File: config.mk
export PLATFORM = asap7
export DESIGN_NAME = int_parser
export DESIGN_NICKNAME = d
export VERILOG_FILES = /design/src/rtl/int_parser_pkg.sv /design/src/rtl/int_parser_char.sv /design/src/rtl/int_parser.sv
export SDC_FILE = /design/constraint.sdc
export NUM_CORES = 1
export LEC_CHECK = 0
export ABC_CLOCK_PERIOD_IN_PS = 1860
export BUFFER_PORTS_ARGS = -buffer_cell BUFx2_ASAP7_75t_R
export CORE_MARGIN = 1
export CORE_UTILIZATION = 61
export CORNER = BC
export CTS_CLUSTER_DIAMETER = 5
export CTS_CLUSTER_SIZE = 30
export DETAILED_ROUTE_END_ITERATION = 6
export PLACE_DENSITY = 0.85
export SYNTH_ARGS = -nofsm -noshare
export SYNTH_HDL_FRONTEND = slang
export SYNTH_HIERARCHICAL = 1
export SYNTH_MINIMUM_KEEP_SIZE = 0
export SYNTH_SLANG_ARGS = --single-unit
export TNS_END_PERCENT = 10
File: constraint.sdc
# times in ps, capacitances in fF
create_clock -name clk -period 1860 [get_ports clk]
set_clock_uncertainty 15 [all_clocks]
set_input_delay 372 -clock clk [delete_from_list [all_inputs] [get_ports clk]]
set_output_delay 372 -clock clk [all_outputs]
set_load 2 [all_outputs]
File: src/rtl/int_parser_pkg.sv
// Shared constants and types for the ASCII-decimal field parser.
package int_parser_pkg;
  localparam int DEF_B = 8;
  localparam int DEF_N = 4;
  localparam int DEF_W = 2 * DEF_B;

  localparam logic [7:0] CHAR_NUL  = 8'h00;
  localparam logic [7:0] CHAR_ZERO = 8'h30;
  localparam logic [7:0] CHAR_NINE = 8'h39;

  typedef logic [3:0] digit_t;
endpackage

File: src/rtl/int_parser_char.sv
// Single-character classifier: NUL, decimal digit and the digit's value.
module int_parser_char
  import int_parser_pkg::*;
#(
  parameter int B = DEF_B
) (
  input  logic [B-1:0] ch,
  output logic         is_digit,
  output logic         is_nul,
  output digit_t       val
);
  always_comb begin
    is_nul   = (ch == B'(CHAR_NUL));
    is_digit = (ch >= B'(CHAR_ZERO)) && (ch <= B'(CHAR_NINE));
    val      = is_digit ? digit_t'(ch - B'(CHAR_ZERO)) : digit_t'(0);
  end
endmodule

File: src/rtl/int_parser.sv
// Registered ASCII-decimal to binary converter, one-cycle latency.
// Define INT_PARSER_ERR_CHECK_EN to flag non-digit, non-NUL bytes via err.
module int_parser
  import int_parser_pkg::*;
#(
  parameter int B = DEF_B,
  parameter int N = DEF_N,
  parameter int W = 2 * B
) (
  input  logic         clk,
  input  logic         rst_n,
  input  logic         in_valid,
  input  logic [N*B-1:0] str,
  output logic         out_valid,
  output logic [W-1:0] num,
  output logic         err
);
  logic   [N-1:0]      is_digit;
  logic   [N-1:0]      is_nul;
  digit_t [N-1:0]      val;
  logic   [N:0][W-1:0] acc;

  logic         out_valid_d, out_valid_q;
  logic [W-1:0] num_d, num_q;
  logic         err_d, err_q;
  logic         bad_any;

  assign acc[0] = '0;

  // Slot 0 is the first (most significant) character.
  for (genvar i = 0; i < N; i++) begin : g_lane
    int_parser_char #(.B(B)) u_char (
      .ch       (str[(N-i)*B-1 -: B]),
      .is_digit (is_digit[i]),
      .is_nul   (is_nul[i]),
      .val      (val[i])
    );

    // Anything that is not a digit leaves the accumulator untouched.
    assign acc[i+1] = (is_nul[i] || !is_digit[i]) ? acc[i]
                    : (acc[i] << 3) + (acc[i] << 1) + W'(val[i]);
  end

  assign bad_any = |(~is_digit & ~is_nul);

  always_comb begin
    out_valid_d = in_valid;
    num_d       = num_q;
    err_d       = err_q;
    if (in_valid) begin
`ifdef INT_PARSER_ERR_CHECK_EN
      err_d = bad_any;
      num_d = bad_any ? '0 : acc[N];
`else
      err_d = 1'b0;
      num_d = acc[N];
`endif
    end
  end

  always_ff @(posedge clk or negedge rst_n) begin
    if (!rst_n) begin
      out_valid_q <= 1'b0;
      num_q       <= '0;
      err_q       <= 1'b0;
    end else begin
      out_valid_q <= out_valid_d;
      num_q       <= num_d;
      err_q       <= err_d;
    end
  end

`ifndef INT_PARSER_ERR_CHECK_EN
  // Illegal bytes are silently skipped in this build; flag kept for debug visibility only.
  logic bad_any_unused;
  assign bad_any_unused = bad_any;
`endif

  assign out_valid = out_valid_q;
  assign num       = num_q;
  assign err       = err_q;
endmodule

==> results of run 1 <==
## power by group
part / internal, mW / total, mW / switching (mW)
Combinational: 0.00307 / 0.00820 / 0.00509
Sequential: 0.00743 / 0.00750 / 0.0000764
Clock: 0.00459 / 0.00876 / 0.00417
Total: 0.0151 / 0.0245 / 0.00933
## synth_stat cells, types with 7 or more instances
library cell   n
XOR2x2         8
OAI21x1       10
OR4x1          7
OA211x2        7
AO21x1        28
INVx1         61
AND3x1        20
AND2x2        28
FAx1          13
AOI21x1        7
AND5x1        21
BUFx2         13
NAND2x1       18
OA21x2        15
DFFASRHQNx1   16
OR2x2          7
XNOR2x2       16
OR3x1         11
NOR2x1        21
## path summary, 6_finish.rpt
check                        start      end  slack, ps  cells past startpoint
hold / removal             num[11]  num[11]         31                      2
max in group asynchronous    rst_n  num[11]       1490                      1
setup / recovery           str[26]  num[13]        777                     24
min in group asynchronous    rst_n   num[0]        327                      1
hold reg to reg            num[11]  num[11]         31                      2
setup reg to reg            num[3]   num[3]       1757                      2
## routing by layer
layer	global-route usage [%]	vias to the layer above	wire length (µm)
M7	0	-	0
M6	0	0	0
M5	1.66	0	22
M4	2.13	23	87
M3	20.6	243	492
M2	20.5	2134	318
M1	-	1549	-
## per-stage QoR
| step | utilization, % | instance area, µm² | setup WS (ps) | power, mW |
|---|---|---|---|---|
| floorplan | - | 49.3 | 822 | 0.0125 |
| global placement | 69.5 | 53.2 | 764 | 0.0157 |
| detailed placement | 69.5 | 53.2 | 748 | 0.0159 |
| CTS | 70.0 | 53.6 | 781 | 0.0244 |
| global route | 70.0 | 53.6 | 752 | 0.0251 |
| finish | 70.0 | 53.6 | 777 | 0.0245 |
## cell families after synthesis
kind of cell,after synthesis,synth area share (%)
flip-flops,16,12.5
XOR/XNOR,26,8.65
AND/OR/NAND/NOR,166,35.7
buffers and inverters,81,9.19
other,2,0.180
adder cells (fa/ha/maj),15,6.00
AO/OA/AOI/OAI,106,27.8
## final cells by class
class | count | share of cell area [%]
clock buffers | 4 | 0.735
inverters | 63 | 5.31
multi-input cells | 313 | 70.9
flip-flops and latches | 16 | 11.3
well taps | 64 | 3.48
tie cells | 18 | 1.47
repair buffers | 50 | 6.81
## cell usage in the layout, fill, tap and decap left out, drive strengths merged, types with 3 or more instances in the layout
| master | count |
|---|---|
| NOR3 | 5 |
| DFFASRHQN | 16 |
| AOI22 | 3 |
| OR3 | 11 |
| OA222 | 4 |
| INV | 63 |
| AOI211 | 3 |
| XNOR2 | 18 |
| OR5 | 5 |
| FA | 13 |
| BUF | 54 |
| NAND2 | 19 |
| NOR2 | 25 |
| OA31 | 5 |
| OA21 | 15 |
| OR2 | 7 |
| AO222 | 3 |
| AO22 | 3 |
| TIEHI | 16 |
| AND3 | 20 |
| AO21 | 28 |
| AO31 | 4 |
| OA211 | 7 |
| NAND3 | 3 |
| AND5 | 25 |
| AND2 | 29 |
| AND4 | 9 |
| AOI21 | 7 |
| AO221 | 5 |
| OR4 | 8 |
| OA22 | 3 |
| OAI21 | 10 |
| XOR2 | 8 |
## worst max-delay path, cell delays in order
cell and delay [ps]:
BUFx2 14, OAI21x1 13, AND4x2 41, INVx1 27, OR3x1 32, FAx1 63
FAx1 41, FAx1 96, AND3x1 46, OAI21x1 15, AND2x2 19, NAND3x1 14
FAx1 34, NOR2x1 17, AOI21x1 25, XNOR2x2 33, FAx1 17, INVx1 21
FAx1 31, OA21x2 24, OA22x2 20, AOI211x1 22, OA211x2 27, AO221x2 25
## sequential cells by signal (all words and copies together), names as in the netlist
register   cells
num           15
out_valid      1
==> metrics.txt, run 1 <==
CTS tree done; Top FF cell, synth DFFASRHQNx1; hold slack 30.6 ps; Startpoint Class primary input; Syn Std Cell Area 48.6 µm²; Final nets 513; hold buffers post-CTS 0; length of the first detailed-routing pass in iterations 4; Peak Freq 923 MHz; register area 6.07 µm²; Yosys reg bits 16; Root Driver BUFx2; Slew Limit Fails 0; worst slew pin tran 121 ps; Hold Crit Class reg -> reg; Worst Path Arrival 1096 ps; Slew headroom 62.1%; Mapped Cells 412; Die Ht 10.9 µm; area leader, netlist DFFASRHQNx1; fin crit share 58.2%; antenna diode count 0; vias in the first global route 3,750; Initial Util 63.5%; Sum Neg Setup Slack 0 ps; largest net degree at the start of global routing 17; grt total ovfl 0; total global-route track usage 9.32%; Hold Vio Cnt, Final 0; Post-CTS Repair Setup Buffers 0; maxcap violations 0; share of layout cells above drive strength 1 38.1%; die area 119 µm²; Cell Count, Final, Fillers Out 528; CTS resizes 0; setup violators final 0; post-synthesis sequential area ratio 12.5%; PD cells 457 nW/µm²; H-tree depth 1; synth unique cells 52; Fillers 397; Worst-Skew Late Latency 32 ps; Crit Path Max Fanout 11; Syn. warnings 36; first-pass GRT wire length 1570 µm; Initial DRC Count 134; Multi-input gate area 38.0 µm²; Crit Path Category in -> reg; I/O Buffers 50; CTS Sinks 16; placed cell count 524; CP Capture Type flip-flop; core area 76.5 µm²; DRC 0; Final min period 1083 ps; peak supply drop 285 µV; GPL Wtd Cong 0.567; syn avg cell area 0.118 µm²; async set or reset register ratio after synthesis 100%; total number of vias 3,949; Routed WL 920 µm; dpl hpwl 787 µm; Vias/cell 7.48; RSZ-0062 raised after global routing false; Required @ worst endpoint 1873 ps; Pleak 35.2 nW; Die W 10.9 µm; status finished, final reports clean; P&R area growth vs syn 10.3%; largest cells by area after synthesis DFFASRHQNx1 12%, INVx1 5.5%, FAx1 5.5%; num rows 32; Longest Clk Path Bufs 2; drt wl/cell 1.74 µm; io pins 53; Synth top area share 12.5%; Reg clk slew, reported paths 20 ps; CTS Buf Count 3; ANT nets after route 0
Note: power is estimated with default switching activity, not from simulation.
==> run 2: changes to the inputs <==
- ABC_AREA: unset -> 1
- ABC_CLOCK_PERIOD_IN_PS: 1860 -> 1050
- CORE_UTILIZATION: 61 -> 60
- PLACE_DENSITY: 0.85 -> 0.84
- clock period: 1860 -> 1050 ps (I/O delays scaled with it)
==> run 2 against run 1 <==
  * Core utilization shrank 2.0 points
  * Clock-buffer cell count is the same
  * Synthesized area grew 7.3%
  * Sequential power grew 80%
  * Non-clock buffer count stayed put
  * Register-to-register slack got worse by 810 ps
  * Critical path type unchanged
  * Largest cell class unchanged
==> metrics.txt, run 2 <==
placed cell count 591 (+13%); Final min period 847 ps; Vias/cell 6.25 (-16%); num rows 34 (+6.3%); DRC 0 (unchanged); CTS resizes 0 (unchanged); core area 85.3 µm² (+11%); Sum Neg Setup Slack 0 ps (unchanged); Worst Path Arrival 850 ps (-246 ps); hold-critical path depth 1 (-1); max reg flops 15 (unchanged); register area 6.07 µm² (unchanged); fin crit share 80.6%; Peak Freq 1180 MHz; hold buffers post-CTS 0 (unchanged); WL M3 452 µm (-8.1%); P&R area growth vs syn 11.3%; most frequent CP cell FAx1; Initial DRC Count 55 (-59%); Syn Std Cell Area 52.1 µm² (+7.3%); syn avg cell area 0.111 µm² (-5.6%); WHS Endpoint num[14]; Crit Path Max Fanout 6 (-5); GPL Wtd Cong 0.552 (-2.7%); largest net degree at the start of global routing 17 (unchanged); reg-to-reg endpoint num[9]; Die Ht 11.3 µm (+3.6%); R2R Path Start num[9]; Yosys reg bits 16 (unchanged); Final nets 576 (+12%); Hold Vio Cnt, Final 0 (unchanged); Die W 11.3 µm (+3.6%); top-count cell post-synth INVx1; H-tree depth 1 (unchanged); setup violators final 0 (unchanged); Fillers 430 (+8.3%); largest cells by area after synthesis DFFASRHQNx1 12%, AOI21x1 10%, OAI21x1 9.9%; share of layout cells above drive strength 1 26.0% (-12 points); Root Driver BUFx2; length of the first detailed-routing pass in iterations 4 (unchanged); M4 WL 66 µm (-24%); most frequent cells in the layout 89 x INVx1, 54 x NOR2x1, 53 x BUFx2; status finished, final reports clean; vias in the first global route 3,718 (-0.85%); Top FF cell, synth DFFASRHQNx1; Mapped Cells 468 (+14%); PD cells 808 nW/µm² (+77%); Slew Limit Fails 0 (unchanged); dpl hpwl 767 µm (-2.5%); post-synthesis sequential area ratio 11.6% (-0.85 points); antenna diode count 0 (unchanged); total global-route track usage 8.44% (-0.88 points); Hold Startpoint num[14]; Syn. warnings 36 (unchanged); Required @ worst endpoint 1054 ps (-820 ps); drt wl/cell 1.39 µm (-20%); Crit-path slowest cell FAx1; synth unique cells 35 (-33%); Routed WL 829 µm (-9.9%); io pins 53 (unchanged); Post-Layout Inst Area 58.0 µm² (+8.3%); most frequent cells after synthesis 89 x INVx1, 54 x NOR2x1, 47 x NAND2x1; I/O Buffers 50 (unchanged); Slew headroom 71.1% (+9.0 points); peak supply drop 645 µV (+130%); critical path's largest stage delay 56 ps (-40 ps); first-pass GRT wire length 1480 µm (-5.7%); die area 128 µm² (+7.4%); area leader, netlist DFFASRHQNx1; async set or reset register ratio after synthesis 100% (unchanged); Reg clk slew, reported paths 20 ps (about the same); Initial Util 61.1% (-2.4 points); dpl cell area 57.6 µm² (+8.3%); Longest Clk Path Bufs 2 (unchanged); Startpoint Class primary input; grt total ovfl 0 (unchanged); CTS Sinks 16 (unchanged); Worst-Skew Late Latency 32 ps (about the same); worst slew pin tran 92.4 ps (-28.9 ps); RSZ-0062 raised after global routing false; total number of vias 3,719 (-5.8%); Synth top area share 11.6% (-0.85 points); maxcap violations 0 (unchanged); commonest non-fill, non-tap cell in the layout INVx1; flop2flop setup slack 943 ps (-815 ps); ANT nets after route 0 (unchanged); CTS tree done; wl on M2 288 µm (-9.4%); Post-CTS Repair Setup Buffers 0 (unchanged); CTS Buf Count 3 (unchanged); Hold Crit Class reg -> reg; Multi-input gate area 40.4 µm² (+6.3%); Pleak 35.2 nW (+0.13%); Cell Count, Final, Fillers Out 595 (+13%); CP Capture Type flip-flop; r2r worst-path depth 3 (+1); Crit Path Category in -> reg
run 2: stage by stage:
step	hold WS [ps]	power [mW]	worst slack (ps)	util, %
final	25.2	0.0469	203	68.0
after detailed placement	24.9	0.0321	171	67.5
after floorplan	23.1	0.0268	218	-
after global routing	26.5	0.0485	179	68.0
after CTS	24.9	0.0470	205	68.0
after global placement	24.3	0.0318	184	67.5
run 2: routing by layer:
metal  share of wire (%)  vias to the layer above  global-route usage (%)
M4                   8.0                       29                    2.12
M3                    55                      160                    19.6
M1                     -                     1540                       -
M5                   2.5                        0                   0.866
M2                    35                     1990                    17.9
M6                     0                        0                       0
M7                     0                        -                       0
run 2: worst max path at each step:
stage,from,endpoint,slack (ps),cells past startpoint
floorplan,str[28],num[13],218,28
global placement,str[28],num[13],184,29
detailed placement,str[28],num[13],171,29
CTS,str[28],num[13],205,29
global route,str[28],num[13],179,27
finish,str[28],num[13],203,29
run 2: logic make-up (layout without fill, tap and decap cells):
logic type / count (synthesis) / count (layout) / synth area share [%]
simple gates: 188 / 188 / 40.8
compound gates: 119 / 119 / 26.4
buf+inv: 113 / 156 / 10.7
xor+xnor: 16 / 16 / 4.95
flops: 16 / 16 / 11.6
fa+ha+maj: 14 / 14 / 5.35
other cells: 2 / 18 / 0.168
run 2: worst max-delay path, delay by kind of cell:
family	cells	cell delay (ps)
compound gates	7	109
xor+xnor	2	62
fa+ha+maj	6	202
buf+inv	6	105
simple gates	8	156
run 2: cell type report:
| class | instances | share of cell area [%] |
|---|---|---|
| sequential | 16 | 10.5 |
| tie | 18 | 1.36 |
| multi-input combinational | 337 | 69.6 |
| tap | 68 | 3.42 |
| inverter | 102 | 8.20 |
| timing repair buffer | 50 | 6.29 |
| clock buffer | 4 | 0.679 |
run 2: power by group:
part | leakage (nW) | switching (mW) | internal [mW]
clock | 0.283 | 0.00712 | 0.00813
sequential | 1.62 | 0.000184 | 0.0133
combinational | 33.3 | 0.0116 | 0.00653
==> run 3: changes to the inputs <==
- ABC_CLOCK_PERIOD_IN_PS: 1050 -> 866
- clock period: 1050 -> 866 ps (I/O delays scaled with it)
==> run 3 against run 2 <==
  * Worst setup slack got worse by 140 ps
  * Sequential cell count did not move
  * Critical path depth fell by 3
  * Global-route usage barely moved
  * Via count fell by 1.3%
  * Critical endpoint unchanged
  * Largest power group unchanged
==> metrics.txt, run 3 (same netlist as run 2, synthesis figures left out) <==
RSZ-0062 raised after global routing false; Sum Neg Setup Slack 0 ps (unchanged); H-tree depth 1 (unchanged); vias in the first global route 3,779 (+1.6%); total number of vias 3,670 (-1.3%); Hold Crit Class reg -> reg; largest net degree at the start of global routing 17 (unchanged); fin crit share 92.2%; Pleak 35.4 nW (+0.44%); Initial Util 61.1% (unchanged); WL M3 467 µm (+3.3%); num rows 34 (unchanged); Vias/cell 6.16 (-1.5%); Crit-path slowest cell FAx1; wl on M2 286 µm (-0.69%); Die Ht 11.3 µm (unchanged); io pins 53 (unchanged); setup violators final 0 (unchanged); Final min period 798 ps; Crit Path Category in -> reg; Fillers 482 (+12%); dpl cell area 57.7 µm² (+0.15%); Longest Clk Path Bufs 2 (unchanged); Crit Path Max Fanout 6 (unchanged); Post-CTS Repair Setup Buffers 0 (unchanged); Root Driver BUFx2; Initial DRC Count 66 (+20%); antenna diode count 0 (unchanged); max reg flops 15 (unchanged); most frequent CP cell FAx1; GPL Wtd Cong 0.558 (+1.2%); maxcap violations 0 (unchanged); Final WS setup 67.8 ps (-136 ps); PD cells 984 nW/µm² (+22%); grt total ovfl 0 (unchanged); hold-critical path depth 1 (unchanged); most frequent cells in the layout 89 x INVx1, 54 x NOR2x1, 53 x BUFx2; Crit path depth 26 (-10%); ANT nets after route 0 (unchanged); flop2flop setup slack 760 ps (-183 ps); Peak Freq 1250 MHz; Worst Path Arrival 802 ps (-48 ps); share of layout cells above drive strength 1 26.1% (+0.14 points); CP bufs+invs 4 (-2); CP Capture Type flip-flop; Worst-Skew Late Latency 33 ps (about the same); Startpoint Class primary input; I/O Buffers 50 (unchanged); R2R Path Start num[9]; critical path's largest stage delay 59 ps (+3 ps); Final Power 0.0571 mW (+22%); status finished, final reports clean; dpl hpwl 760 µm (-0.95%); Reg clk slew, reported paths 21 ps (about the same); Hold Vio Cnt, Final 0 (unchanged); placed cell count 592 (+0.17%); CTS resizes 0 (unchanged); Place WS 31.8 ps (-139 ps); Post-Layout Inst Area 58.1 µm² (+0.15%); reg-to-reg endpoint num[9]; total global-route track usage 8.49% (+0.049 points); DRC 0 (unchanged); first-pass GRT wire length 1490 µm (+0.40%); drt wl/cell 1.39 µm (about the same); die area 128 µm² (unchanged); CTS tree done; P&R area growth vs syn 11.5%; hold buffers post-CTS 0 (unchanged); peak supply drop 655 µV (+1.5%); commonest non-fill, non-tap cell in the layout INVx1; core area 85.3 µm² (unchanged); Die W 11.3 µm (unchanged); CP delay by family, top adder cells; CTS Sinks 16 (unchanged); r2r worst-path depth 3 (unchanged); Cell Count, Final, Fillers Out 596 (+0.17%); WHS Endpoint num[14]; worst slew pin tran 95.8 ps (+3.34 ps); Slew headroom 70.1% (-1.0 points); Final nets 577 (+0.17%); CTS Buf Count 3 (unchanged); Routed WL 831 µm (+0.24%); Slew Limit Fails 0 (unchanged); M4 WL 55 µm (-17%); length of the first detailed-routing pass in iterations 4 (unchanged); Required @ worst endpoint 870 ps (-183 ps); Top Metal Used M5; Hold Startpoint num[14]
==> run 3: changes by cell type in the layout (fill, tap and decap cells not counted) <==
cell	before	now
BUFx3	0	1
==> run 3: worst max path at each step <==
stage                     slack (ps)     from       to
final                             68  str[28]  num[13]
after global routing              36  str[28]  num[13]
after CTS                         65  str[28]  num[13]
after detailed placement          32  str[28]  num[13]
after global placement            48  str[28]  num[13]
after floorplan                   71  str[28]  num[13]
==> run 3: stage by stage <==
stage               hold slack, ps  util (%)
global placement              24.3      67.6
finish                        25.1      68.1
CTS                           25.1      68.1
floorplan                     23.1         -
detailed placement            24.8      67.6
global route                  26.9      68.1
==> run 3: area by class of cell <==
cell class	instances	area [µm²]	share of cell area, %
clock buffer	4	0.394	0.678
inverter	102	4.75	8.18
multi-input combinational	337	40.4	69.5
sequential	16	6.07	10.4
tap	68	1.98	3.41
tie	18	0.787	1.36
timing repair buffer	51	3.73	6.43
==> run 3: worst reg2reg max path: cells and delay by family (launching register included) <==
kind	cells	stage delay (ps)
flops	1	41
compound gates	2	30
buf+inv	1	9
==> run 3: layer usage <==
layer / GRT usage, % / vias up
M1: - / 1540
M2: 17.4 / 1964
M3: 20.2 / 139
M4: 1.93 / 27
M5: 0.999 / 0
M6: 0 / 0
M7: 0 / -
==> run 3: where the power goes <==
group          switching, mW  leakage, nW  internal [mW]
clock                0.00901        0.283        0.00987
combinational         0.0140         33.5        0.00792
sequential          0.000221         1.62         0.0161
